[src/rtl/serial_addsub_pkg.sv]
// Shared definitions for the digit-serial adder/subtractor: FSM encoding
// and the step-count derivation.
package serial_addsub_pkg;

  typedef enum logic [1:0] {
    IDLE = 2'd0,
    RUN  = 2'd1,
    DONE = 2'd2
  } state_t;

  function automatic int calc_steps(input int width, input int digit);
    return width / digit;
  endfunction

endpackage

[src/rtl/serial_addsub_if.sv]
// Request/response bundle for serial_addsub: operands in, start/busy/done
// handshake, result with carry and signed overflow out.
interface serial_addsub_if #(
  parameter int WIDTH = 8
);
  logic             start;
  logic             sub;
  logic [WIDTH-1:0] A;
  logic [WIDTH-1:0] B;
  logic             busy;
  logic             done;
  logic [WIDTH-1:0] S;
  logic             Cout;
  logic             OV;

  modport master (
    output start, sub, A, B,
    input  busy, done, S, Cout, OV
  );

  modport slave (
    input  start, sub, A, B,
    output busy, done, S, Cout, OV
  );
endinterface

[src/rtl/full_adder.sv]
// Single-bit full adder cell.
module full_adder (
  input  logic a,
  input  logic b,
  input  logic cin,
  output logic s,
  output logic cout
);
  assign s    = a ^ b ^ cin;
  assign cout = (a & b) | (cin & (a ^ b));
endmodule

[src/rtl/serial_addsub_ripple_slice.sv]
// DIGIT-bit ripple-carry slice built from chained full_adder cells; also
// exposes the carry into the top bit so the caller can form signed overflow.
module ripple_slice #(
  parameter int DIGIT = 1
) (
  input  logic [DIGIT-1:0] a,
  input  logic [DIGIT-1:0] b,
  input  logic             cin,
  output logic [DIGIT-1:0] s,
  output logic             cout,
  output logic             c_msb_in
);
  logic [DIGIT:0] c;

  assign c[0] = cin;

  for (genvar i = 0; i < DIGIT; i++) begin : g_fa
    full_adder u_fa (
      .a    (a[i]),
      .b    (b[i]),
      .cin  (c[i]),
      .s    (s[i]),
      .cout (c[i+1])
    );
  end

  assign cout     = c[DIGIT];
  assign c_msb_in = c[DIGIT-1];
endmodule

[src/rtl/serial_addsub.sv]
// Digit-serial two's-complement adder/subtractor: DIGIT bits per clock,
// start/busy/done handshake, result registers updated only on completion.
module serial_addsub
  import serial_addsub_pkg::*;
#(
  parameter int WIDTH = 8,
  parameter int DIGIT = 1
) (
  input logic            clk,
  input logic            rst,
  serial_addsub_if.slave bus
);
  localparam int STEPS = calc_steps(WIDTH, DIGIT);
  localparam int CNT_W = (STEPS > 1) ? $clog2(STEPS) : 1;

  state_t                 state;
  logic [WIDTH-1:0]       opa;
  logic [WIDTH-1:0]       opb;
  logic [WIDTH-1:0]       acc;
  logic                   carry;
  logic [CNT_W-1:0]       cnt;

  logic [DIGIT-1:0]       slice_s;
  logic                   slice_cout;
  logic                   slice_cmsb;
  logic [WIDTH+DIGIT-1:0] acc_cat;
  logic [WIDTH-1:0]       acc_next;
  logic                   last_step;

  ripple_slice #(.DIGIT(DIGIT)) u_slice (
    .a        (opa[DIGIT-1:0]),
    .b        (opb[DIGIT-1:0]),
    .cin      (carry),
    .s        (slice_s),
    .cout     (slice_cout),
    .c_msb_in (slice_cmsb)
  );

  // New sum digits enter at the top so the LSB digit ends up at bit 0.
  assign acc_cat   = {slice_s, acc};
  assign acc_next  = WIDTH'(acc_cat >> DIGIT);
  assign last_step = (cnt == CNT_W'(STEPS - 1));

  always_ff @(posedge clk) begin
    if (rst) begin
      state    <= IDLE;
      bus.busy <= 1'b0;
      bus.done <= 1'b0;
      bus.S    <= '0;
      bus.Cout <= 1'b0;
      bus.OV   <= 1'b0;
      carry    <= 1'b0;
      cnt      <= '0;
    end else begin
      case (state)
        IDLE: begin
          bus.done <= 1'b0;
          if (bus.start) begin
            opa      <= bus.A;
            opb      <= bus.sub ? ~bus.B : bus.B;
            carry    <= bus.sub;
            cnt      <= '0;
            bus.busy <= 1'b1;
            state    <= RUN;
          end
        end
        RUN: begin
          opa   <= opa >> DIGIT;
          opb   <= opb >> DIGIT;
          acc   <= acc_next;
          carry <= slice_cout;
          cnt   <= cnt + 1'b1;
          if (last_step) begin
            bus.S    <= acc_next;
            bus.Cout <= slice_cout;
            bus.OV   <= slice_cout ^ slice_cmsb;
            bus.done <= 1'b1;
            state    <= DONE;
          end
        end
        DONE: begin
          bus.done <= 1'b0;
          bus.busy <= 1'b0;
          state    <= IDLE;
        end
        default: begin
          bus.done <= 1'b0;
          bus.busy <= 1'b0;
          state    <= IDLE;
        end
      endcase
    end
  end
endmodule

[src/flat_wrapper.sv]
// flat-port wrapper written by rule: the top's interface ports become plain ports
module serial_addsub_flat import serial_addsub_pkg::*;
#(
  parameter int WIDTH = 8,
  parameter int DIGIT = 1
)
  (clk, rst, bus_start, bus_sub, bus_A, bus_B, bus_busy, bus_done, bus_S, bus_Cout, bus_OV);
  serial_addsub_if #(.WIDTH(WIDTH)) bus_i ();
  input logic clk;
  input logic rst;
  input wire logic [$bits(bus_i.start)-1:0] bus_start;
  input wire logic [$bits(bus_i.sub)-1:0] bus_sub;
  input wire logic [$bits(bus_i.A)-1:0] bus_A;
  input wire logic [$bits(bus_i.B)-1:0] bus_B;
  output wire logic [$bits(bus_i.busy)-1:0] bus_busy;
  output wire logic [$bits(bus_i.done)-1:0] bus_done;
  output wire logic [$bits(bus_i.S)-1:0] bus_S;
  output wire logic [$bits(bus_i.Cout)-1:0] bus_Cout;
  output wire logic [$bits(bus_i.OV)-1:0] bus_OV;
  assign bus_i.start = bus_start;
  assign bus_i.sub = bus_sub;
  assign bus_i.A = bus_A;
  assign bus_i.B = bus_B;
  assign bus_busy = bus_i.busy;
  assign bus_done = bus_i.done;
  assign bus_S = bus_i.S;
  assign bus_Cout = bus_i.Cout;
  assign bus_OV = bus_i.OV;
  serial_addsub #(.WIDTH(WIDTH), .DIGIT(DIGIT)) u_core (.clk(clk), .rst(rst), .bus(bus_i));
endmodule
[config.mk]
export PLATFORM = asap7
export DESIGN_NAME = serial_addsub_flat
export DESIGN_NICKNAME = d
export VERILOG_FILES = /design/src/rtl/serial_addsub_pkg.sv /design/src/rtl/serial_addsub_if.sv /design/src/rtl/full_adder.sv /design/src/rtl/serial_addsub_ripple_slice.sv /design/src/rtl/serial_addsub.sv /design/src/flat_wrapper.sv
export SDC_FILE = /design/constraint.sdc
export NUM_CORES = 1
export LEC_CHECK = 0
export BUFFER_PORTS_ARGS = -buffer_cell BUFx3_ASAP7_75t_R
export CAP_MARGIN = 20
export CORE_MARGIN = 2
export CORE_UTILIZATION = 40
export CORNER = TC
export DETAILED_ROUTE_END_ITERATION = 8
export HOLD_SLACK_MARGIN = 12.0
export SETUP_SLACK_MARGIN = 40.0
export SLEW_MARGIN = 20
export SYNTH_ARGS = -nofsm -noshare
export SYNTH_HDL_FRONTEND = slang
export SYNTH_SLANG_ARGS = --single-unit
[constraint.sdc]
# times in ps, capacitances in fF
create_clock -name clk -period 295 [get_ports clk]
set_input_delay 29.5 -clock clk [delete_from_list [all_inputs] [get_ports clk]]
set_output_delay 29.5 -clock clk [all_outputs]
set_load 3 [all_outputs]
# [Yosys cells after proc, flatten, opt, wreduce, memory -nomap -nowiden]
# Cells that the tools add are included.
[word_totals] ff_bits=42 latchBits=0 mem_bits_rw=0 romBits=0 inputBits=20 output_inout_bits=12 elab_cells=48 memories=0
[classes] addsub=1 multipliers=0 n_div=0 order_cmp=0 n_eq_ne=4 shift=0 mux=14 bitwise=9 n_reduce_logical=9
[op_table] operator="one-hot mux 8 bit (2 select lines)" count=2
[op_table] operator="2-to-1 mux 8 bit" count=3
[op_table] operator="AND reduction 2 bit" count=5
[op_table] operator="inverter 8 bit" count=1
[op_table] operator="one-hot mux 3 bit (2 select lines)" count=1
[op_table] operator="2-to-1 mux 2 bit" count=2
[op_table] operator="one-hot mux 1 bit (2 select lines)" count=2
[op_table] operator="one-hot mux 2 bit (2 select lines)" count=1
[op_table] operator="adder 3 x 1 -> 3 bit (second input constant)" count=1
[op_table] operator="equality test 3 bit (second input constant)" count=1
[op_table] operator="2-to-1 mux 3 bit" count=1
[op_table] operator="AND reduction 3 bit" count=1
[op_table] operator="bitwise XOR 1 bit" count=3
[op_table] operator="bitwise AND 1 bit" count=2
[op_table] operator="equality test 2 x 1 -> 1 bit (second input constant)" count=1
[op_table] operator="logical NOT 2 bit" count=1
[op_table] operator="2-to-1 mux 1 bit" count=2
[op_table] operator="inequality test 2 x 1 -> 1 bit (second input constant)" count=1
[op_table] operator="inequality test 2 bit (second input constant)" count=1
[op_table] operator="inverter 1 bit" count=2
[op_table] operator="nonzero test 2 bit" count=1
[op_table] operator="OR reduction 2 bit" count=1
[op_table] operator="bitwise OR 1 bit" count=1

# [Depth between registers and ports, before layout]
# Gate-level depths: netlist of the first run.
[depth] depth_word=4 depth_mapped=6

# [Cells and area by module]
# Synthesis of the first run repeated with hierarchy kept, for this count alone.
[hier_totals] hier_cells=204 hier_area_um2=27.862
[modules_own_cells] module="serial_addsub" n_inst=1 cells_per_inst=200 area_each_um2=27.440
[modules_own_cells] module="full_adder" n_inst=1 cells_per_inst=3 area_each_um2=0.350
[modules_own_cells] module="ripple_slice" n_inst=1 cells_per_inst=1 area_each_um2=0.073

# [Worst setup path before layout of the first run]
# Ideal clock, no wire load.
[synth_path] path_type="reg2reg" start="register u_core.cnt[0]" end="register u_core.bus.OV (netlist name)" arrival_ps=201.4 slack_ps=73.4 path_stages_with_launch=6 n_path_buf=1 path_cell_list="DFFHQNx1 OR3x2 OR3x1 BUFx6f NAND2x1 OA211x2"
[synth_between] elab_chain_cells=2
[synth_lines] element="start: declaration" line_no="serial_addsub.sv:21" rtl="logic [CNT_W-1:0] cnt;"
[synth_lines] element="start signal: assignment" line_no="serial_addsub.sv:72" rtl="cnt <= cnt + 1'b1;"
[synth_lines] element="equality test 3 bit" line_no="serial_addsub.sv:42" rtl="assign last_step = (cnt == CNT_W'(STEPS - 1));"
[synth_lines] element="AND reduction 2 bit (no line)"
# No other way between the ends.
# A chain may end at the register's enable or synchronous reset.

# [Worst setup path after layout of the first run]
[layout_path] start="register u_core.cnt[1]" end="register u_core.bus.S[6] (netlist name)"
[layout_between] elab_chain_cells=2
[layout_lines] element="equality test 3 bit" line_no="serial_addsub.sv:42"
[layout_lines] element="AND reduction 2 bit (no line)"
# No other way between the ends.

==> results_dict.tcl, run 1 <==
set metrics [dict create \
    status "finished, final reports clean" \
    mostFrequentLayoutCells "40 x DFFHQNx1, 36 x INVx1, 36 x BUFx3" \
    cts_buffer_depth 2 \
    crit_path_end_kind "flip-flop" \
    synth.distinct_cells 30 \
    die_area_um2 152 \
    grt_max_degree 21 \
    power.share.combinational_pct 20.0 \
    worstSkewPairLatency_ps 55 \
    fin_crit_ps 243 \
    n_fill_cell 365 \
    syn_to_final_growth_pct 18.5 \
    crit_type "flip-flop to flip-flop" \
    diodes 0 \
    internal-power_mw 0.286 \
    coreArea_um2 66.9 \
    fmax_mhz 4120 \
    hold_class "input pin to flip-flop" \
    viasPerCell 5.77 \
    start_kind "flip-flop" \
    avgSynthCellArea_um2 0.133 \
    cap_violations 0 \
    fin_skew_ps 5.86 \
    ant_nets 0 \
    finalSetupViolCount 0 \
    dpl.cell_count 292 \
    grt.total_usage_pct 3.83 \
    power_mw 0.388 \
    fin_setup_tns_ps 0 \
    drc 0 \
    drtPass1Iterations 2 \
    clkSinkCount 41 \
    synth_nets 230 \
    wl_per_cell_um 1.48 \
    routed_wl_um 461 \
    p_sw_mw 0.101 \
    syn_inst 209 \
    worst_slew_pin_slew_ps 124 \
    rsz0062_at_grt "false" \
    yosys_warnings 1 \
    synthTopCellsByArea "DFFHQNx1 43%, OA211x2 7.9%, INVx1 5.6%" \
    path_max_fanout 20 \
    grt_pass1_wl_um 764 \
    seq_power_share_pct 53.9 \
    m2_length_um 201 \
    m2_usage_pct 8.85 \
    layout_commonest_cell "DFFHQNx1" \
    ys_ff_latch 41 \
    powerDensity_nw_per_um2 11700 \
    top_usage_layer "M2" \
    synth_top_area_share_pct 42.9 \
    slew_headroom_pct 61.1 \
    post_dp_cell_area_um2 31.3 \
    tritoncts "done" \
    gr-usage-m4_pct 1.84 \
    hold_violations 0 \
    dp_hpwl_um 341 \
    rows 30 \
    overflow 0 \
    first_global_vias 1715 \
    wl_m4_um 39 \
    dr_wl_m3_um 198 \
    die_x_um 12.3 \
    p_clk_share_pct 26.2 \
    die_y_um 12.3 \
    drtIter0Drc 70 \
    p_sw_share_pct 26.1 \
    arrival_ps 284 \
    cts_made_buffers 5 \
    final_util_pct 49.4 \
    final_nets 272 \
    required_ps 336 \
    yosysTopAreaCell "DFFHQNx1" \
    drive_above_1_share_pct 43.3 \
    cts-root-buf "BUFx2" \
    m3_usage_pct 6.63 \
    netlist_area_um2 27.9 \
    drv_slew 0 \
    finalCritPeriodShare_pct 82.3 \
    final_design_area_no_fill_um2 33.0 \
    peakVddDrop_mv 2.86 \
    instances_no_fill 312 \
    cts.htree.levels 2 \
    io_buffer_count 31 \
    start_util_pct 41.7 \
    leakage_nw 28.6 \
    num_vias 1801 \
    seq_area_frac_synth_pct 42.9 \
    pin_count 32 \
    place.gp.congestion 0.517 \
    clk_pin_slew_worst_paths_ps 40 \
]
final cells by class:
class,instances,area [um2],share of cell area [%]
timing repair buffer,47,3.95,12.0
inverter,38,1.71,5.16
tap,60,1.75,5.30
sequential,41,12.0,36.2
clock buffer,8,0.846,2.56
multi-input combinational,118,12.8,38.8
metal layers:
metal  part of all wire, %  vias up
M6                       0        0
M2                      44      931
M7                       0        -
M3                      43       78
M1                       -      771
M5                     4.8        0
M4                     8.5       21
critical path, stage by stage (launching register included):
cell and delay, ps:
DFFHQNx1 67, OR3x2 47, OR3x1 32, BUFx3 37
NAND2x1 17, OA211x2 28
repair_timing:
item / CTS / global route
gates resized for setup: 1 / 0
endpoints found under the hold margin: 13 / 0
setup buffers: 0 / 1
setup endpoints to repair: 1 / 1
hold buffers: 11 / 0
cells in the mapped netlist (all sizes together):
master,count
DFFHQN,41
INV,38
OA211,19
NAND2,18
AO21,13
BUF,12
OR3,11
AND2,10
AOI21,8
OA21,8
XNOR2,8
OAI22,7
AND3,3
AND4,2
NOR2,2
OAI21,2
AO211,1
AO221,1
AO32,1
AO33,1
FA,1
OR2,1
XOR2,1
stage by stage:
step	setup WS [ps]	hold WS, ps
floorplan	73.4	41.7
global placement	45.1	51.4
detailed placement	42.6	51.7
CTS	48.7	14.0
global route	41.8	12.4
finish	52.1	14.0
cell families (layout without fill, tap and decap cells):
group	Yosys count	in the layout	share of synthesized area [%]
buf+inv	50	93	11.1
compound gates	61	61	25.1
flops	41	41	42.9
fa+ha+maj	1	1	0.732
simple gates	47	47	15.0
xor+xnor	9	9	5.18
state kept, by name, indices dropped and copies added (netlist names):
register,cells
u_core.bus.S,8
u_core.acc,7
u_core.carry,1
u_core.bus.Cout,1
u_core.bus.OV,1
u_core.opb,8
u_core.bus.busy,1
u_core.opa,8
u_core.bus.done,1
u_core.cnt,3
u_core.state,2
path summary, 6_finish.rpt:
kind / start / endpoint / slack, ps / depth (start not counted)
setup / recovery: u_core.cnt[1]$_SDFFE_PP0P_ / u_core.bus.S[6]$_SDFFE_PP0P_ / 52 / 5
hold / removal: rst / u_core.carry$_SDFFE_PP0P_ / 14 / 4
hold reg to reg: u_core.opb[7]$_SDFFCE_PP0P_ / u_core.opb[7]$_SDFFCE_PP0P_ / 50 / 1
setup reg to reg: u_core.cnt[1]$_SDFFE_PP0P_ / u_core.bus.S[6]$_SDFFE_PP0P_ / 52 / 5
power groups by stage:
stage          Sequential, mW  Clock (mW)  Combinational [mW]
5_1_grt                 0.210       0.108              0.0818
3_3_place_gp            0.216           0              0.0746
6_report                0.209       0.101              0.0774
3_5_place_dp            0.216           0              0.0746
2_1_floorplan           0.215           0              0.0649
4_1_cts                 0.209       0.103              0.0774
Note: power is estimated with default switching activity, not from simulation.
==> inputs of run 2 (changes only) <==
clock period = 212 ps   (was 295 ps; I/O delays follow)
==> run 2 against run 1 <==
Compared with the run above: the flow now finishes with violations (setup timing); register-to-register slack got worse by 61 ps; worst hold slack improved by 0.46 ps; clock power rose by 26%; utilization increased by 6.2 points; sequential share of layout area shrank 4.1 points; cell area increased by 13%; largest cell class unchanged; largest power group unchanged.
==> results_dict.tcl, run 2 (synthesized netlist as in run 1, its figures left out) <==
set metrics [dict create \
    num_vias 2039 \
    diodes 0 \
    start_util_pct 41.7 \
    die_area_um2 152 \
    viasPerCell 5.76 \
    finalCritPeriodShare_pct 104 \
    pin_count 32 \
    status "complete, but fails checks" \
    grt.total_usage_pct 4.58 \
    drc 0 \
    peakVddDrop_mv 4.23 \
    coreArea_um2 66.9 \
    overflow 0 \
    clk_pin_slew_worst_paths_ps 39 \
    worst_slew_pin_slew_ps 55.8 \
    dpl_worst_slack_ps -2.29 \
    drtIter0Drc 35 \
    slowest_stage "DFFHQNx1" \
    cts-root-buf "BUFx2" \
    cts_buffer_depth 2 \
    first_global_vias 1901 \
    drtPass1Iterations 3 \
    fmax_mhz 4530 \
    drv_slew 0 \
    fin_ws_ps -8.63 \
    grt_pass1_wl_um 908 \
    routed_wl_um 548 \
    powerDensity_nw_per_um2 14700 \
    wl_per_cell_um 1.55 \
    rows 30 \
    fin_skew_ps 6.98 \
    io_buffer_count 31 \
    drive_above_1_share_pct 52.0 \
    ant_nets 0 \
    reg_top3 "u_core.bus.S (8), u_core.opa (8), u_core.opb (8)" \
    violations "setup timing" \
    worstSkewPairLatency_ps 56 \
    die_x_um 12.3 \
    r2r_cells 5 \
    place.gp.congestion 0.519 \
    slew_headroom_pct 82.6 \
    tritoncts "done" \
    mostFrequentLayoutCells "56 x BUFx3, 41 x DFFHQNx1, 35 x INVx1" \
    layout_commonest_cell "BUFx3" \
    final_nets 314 \
    crit_buf_inv 2 \
    worst_path_largest_cell_delay_ps 77 \
    crit_path_end_kind "flip-flop" \
    syn_to_final_growth_pct 33.4 \
    critical-path-top-delay-family "flip-flops" \
    hold_violations 0 \
    crit_chain "BUFx3 -> OR3x1 -> BUFx3 -> NAND2x1 -> OA211x2" \
    die_y_um 12.3 \
    rsz0062_at_grt "true" \
    finalSetupViolCount 25 \
    path_depth 5 \
    required_ps 254 \
    leakage_nw 35.7 \
    cpMostUsedCell "BUFx3" \
    final_util_pct 55.6 \
    crit_type "flip-flop to flip-flop" \
    cts_made_buffers 5 \
    start_kind "flip-flop" \
    worstHoldPathCells 5 \
    path_max_fanout 6 \
    arrival_ps 263 \
    dp_hpwl_um 377 \
    cap_violations 0 \
    cts.htree.levels 2 \
    grt_max_degree 17 \
    hold_class "input pin to flip-flop" \
    fin_crit_ps 221 \
    clkSinkCount 41 \
]
-- run 2: layout make-up --
type                            instances  area, um2
Fill cell                             364       29.7
Multi-Input combinational cell        121       13.4
Sequential cell                        41       12.0
Timing Repair Buffer                   86       7.68
Tap cell                               60       1.75
Inverter                               38       1.74
Clock buffer                            6      0.569
Clock inverter                          2      0.146
-- run 2: worst register-to-register path, stage delays in order (launching register included) --
cell      delay [ps]
DFFHQNx1          77
BUFx3             30
OR3x1             33
BUFx3             28
NAND2x1           13
OA211x2           28
-- run 2: path summary, 6_finish.rpt --
check	startpoint	endpoint	slack (ps)
worst max register to register	u_core.state[0]$_SDFFE_PP0P_	u_core.bus.S[5]$_SDFFE_PP0P_	-9
worst min register to register	u_core.opa[1]$_DFFE_PP_	u_core.opa[1]$_DFFE_PP_	50
worst min-delay path	bus_A[6]	u_core.opa[6]$_DFFE_PP_	14
worst max-delay path	u_core.state[0]$_SDFFE_PP0P_	u_core.bus.S[5]$_SDFFE_PP0P_	-9
-- run 2: what timing repair did --
item | CTS | global route
hold buffers | 21 | 0
endpoints found under the setup margin | 50 | 51
resized for setup | 7 | 9
setup buffers | 13 | 2
cloned | 6 | 0
hold endpoints to repair | 20 | 0
pin swaps | 11 | 4
-- run 2: where the power goes --
| group | internal (mW) | switching [mW] | leakage [nW] | total, mW |
|---|---|---|---|---|
| Combinational | 0.0757 | 0.0540 | 25.7 | 0.130 |
| Clock | 0.0477 | 0.0789 | 0.801 | 0.127 |
| Sequential | 0.271 | 0.0200 | 9.23 | 0.291 |
| Total | 0.394 | 0.153 | 35.7 | 0.547 |
-- run 2: layer usage --
metal	up-vias	GRT usage, %	routed length, um
M1	860	-	-
M7	-	0	0
M4	23	1.76	34
M2	1082	10.1	233
M6	0	0	0
M3	74	8.90	254
M5	0	1.59	26
-- run 2: metrics by stage --
stage                     power, mW  area (um2)  TNS (ps)  hold slack (ps)  cells
final                         0.547        37.2      -104             14.5    354
after global routing          0.565        37.2      -234             12.6    354
after CTS                     0.547        36.7     -44.1             13.9    352
after detailed placement      0.411        32.6     -17.9             51.6    304
after global placement        0.410        32.6         0             51.6    304
after floorplan               0.391        28.1      -159             33.4    209
==> inputs of run 3 (changes only) <==
GPL_TIMING_DRIVEN = 0   (was unset)
==> run 3 against run 2 <==
Compared with the run above: the flow still finishes with violations (setup timing); first-iteration DRC count grew 100%; cell area is 5.4% higher; utilization up 3.0 points; largest power group unchanged; non-clock buffer count is 18 higher; power is 3.1% higher; routed wire length shrank 0.55%.
==> results_dict.tcl, run 3 (synthesized netlist as in run 1, its figures left out) <==
set metrics [dict create \
    dr_wl_m3_um 250 \
    r2r_cells 5 \
    arrival_ps 261 \
    final_util_pct 58.6 \
    timing.rr.start "u_core.cnt[0]$_SDFFE_PP0P_" \
    drtPass1Iterations 4 \
    worstSkewPairLatency_ps 54 \
    final_nets 329 \
    n_fill_cell 378 \
    clk_pin_slew_worst_paths_ps 39 \
    routed_wl_um 545 \
    reg_top3 "u_core.bus.S (8), u_core.opa (8), u_core.opb (8)" \
    crit_chain "OR3x2 -> OR3x1 -> BUFx6f -> NAND2x1 -> OA211x2" \
    crit_path_end_kind "flip-flop" \
    cts.htree.levels 2 \
    status "complete, but fails checks" \
    rows 30 \
    overflow 0 \
    leakage_nw 39.8 \
    final_design_area_no_fill_um2 39.2 \
    finalCritPeriodShare_pct 103 \
    grt_max_degree 13 \
    hold_end "u_core.opa[4]$_DFFE_PP_" \
    cts_made_buffers 5 \
    drive_above_1_share_pct 54.7 \
    fin_crit_ps 218 \
    fin_skew_ps 5.23 \
    m2_length_um 233 \
    required_ps 254 \
    die_x_um 12.3 \
    worst_path_largest_cell_delay_ps 62 \
    tritoncts "done" \
    cts_buffer_depth 2 \
    violations "setup timing" \
    clkSinkCount 41 \
    io_buffer_count 30 \
    cts-root-buf "BUFx2" \
    diodes 0 \
    grt_pass1_wl_um 872 \
    viasPerCell 5.63 \
    pin_count 32 \
    layout_commonest_cell "BUFx3" \
    wl_m4_um 36 \
    drtIter0Drc 71 \
    grt.total_usage_pct 4.42 \
    mostFrequentLayoutCells "61 x BUFx3, 41 x DFFHQNx1, 35 x INVx1" \
    power_mw 0.564 \
    post_dp_cell_area_um2 32.4 \
    start_util_pct 41.7 \
    top_layer_used "M5" \
    fmax_mhz 4580 \
    cap_violations 0 \
    worst_slew_pin_slew_ps 49.0 \
    hold_start "bus_A[4]" \
    reg2reg_to "u_core.bus.Cout$_SDFFE_PP0P_" \
    num_vias 2076 \
    ant_nets 0 \
    place.gp.congestion 0.524 \
    slew_headroom_pct 84.7 \
    rsz0062_at_grt "true" \
    dp_hpwl_um 362 \
    coreArea_um2 66.9 \
    path_max_fanout 10 \
    die_y_um 12.3 \
    fin_ws_ps -6.27 \
    r2r_slack_ps -6 \
    hold_ws_ps 14.6 \
    slowest_stage "DFFHQNx1" \
    peakVddDrop_mv 3.41 \
    first_global_vias 1946 \
    hold_violations 0 \
    drc 0 \
    start_kind "flip-flop" \
    syn_to_final_growth_pct 40.7 \
    wl_per_cell_um 1.48 \
    crit_type "flip-flop to flip-flop" \
    powerDensity_nw_per_um2 14400 \
    hold_class "input pin to flip-flop" \
    worstHoldPathCells 5 \
    drv_slew 0 \
    finalSetupViolCount 13 \
    die_area_um2 152 \
]
-- run 3: cell count changes in the layout (fill, tap and decap cells not counted), moves of 2 or more --
cell	before	now
INVx3	2	0
BUFx6f	7	18
BUFx3	56	61
BUFx2	26	28
-- run 3: how the worst max path moves through the flow --
stage / start / endpoint / slack [ps] / cells past startpoint
global route: u_core.cnt[1]$_SDFFE_PP0P_ / u_core.bus.Cout$_SDFFE_PP0P_ / -12 / 5
detailed placement: u_core.state[0]$_SDFFE_PP0P_ / u_core.acc[7]$_DFFE_PP_ / -24 / 4
finish: u_core.cnt[0]$_SDFFE_PP0P_ / u_core.bus.Cout$_SDFFE_PP0P_ / -6 / 5
floorplan: u_core.cnt[0]$_SDFFE_PP0P_ / u_core.bus.OV$_SDFFE_PP0P_ / -8 / 5
global placement: u_core.cnt[0]$_SDFFE_PP0P_ / u_core.bus.S[2]$_SDFFE_PP0P_ / -22 / 5
CTS: u_core.cnt[1]$_SDFFE_PP0P_ / u_core.bus.Cout$_SDFFE_PP0P_ / -10 / 5
-- run 3: worst max-delay path, delay by kind of cell (launching register included) --
kind | cells | cell delay [ps]
buf+inv | 1 | 28
flops | 1 | 62
simple gates | 3 | 90
compound gates | 1 | 27
-- run 3: through the flow --
stage          setup WS [ps]  setup TNS [ps]  instances
2_1_floorplan          -7.91            -159        209
3_5_place_dp           -23.8            -576        299
6_report               -6.27           -58.2        369
3_3_place_gp           -22.4            -566        299
4_1_cts                -10.4           -96.9        356
5_1_grt                -12.2            -153        369
-- run 3: layout make-up --
class	count	area, um2	share of cell area, %
multi-input combinational	118	13.0	33.0
timing repair buffer	92	8.35	21.3
inverter	38	1.74	4.42
sequential	41	12.0	30.5
tap	60	1.75	4.46
buffer	12	1.66	4.24
clock buffer	8	0.802	2.04
-- run 3: metal layers --
layer	up-vias	track usage [%]
M1	885	-
M2	1084	9.72
M3	83	8.40
M4	24	1.89
M5	0	1.56
M6	0	0
M7	-	0
-- run 3: repair_timing --
item                                    4_1_cts  5_1_grt
gates cloned                                  3        1
pin swaps                                    16        7
hold buffers                                 21        0
endpoints found under the setup margin       53       53
setup buffers                                25       12
gates resized for setup                      17        6
endpoints found under the hold margin        20        0
-- run 3: power by group --
group          switching, mW  internal (mW)  total (mW)  leakage [nW]
Sequential            0.0198          0.271       0.291          9.23
Clock                 0.0732         0.0608       0.134         0.921
Combinational         0.0555         0.0837       0.139          29.6
Total                  0.148          0.416       0.564          39.8
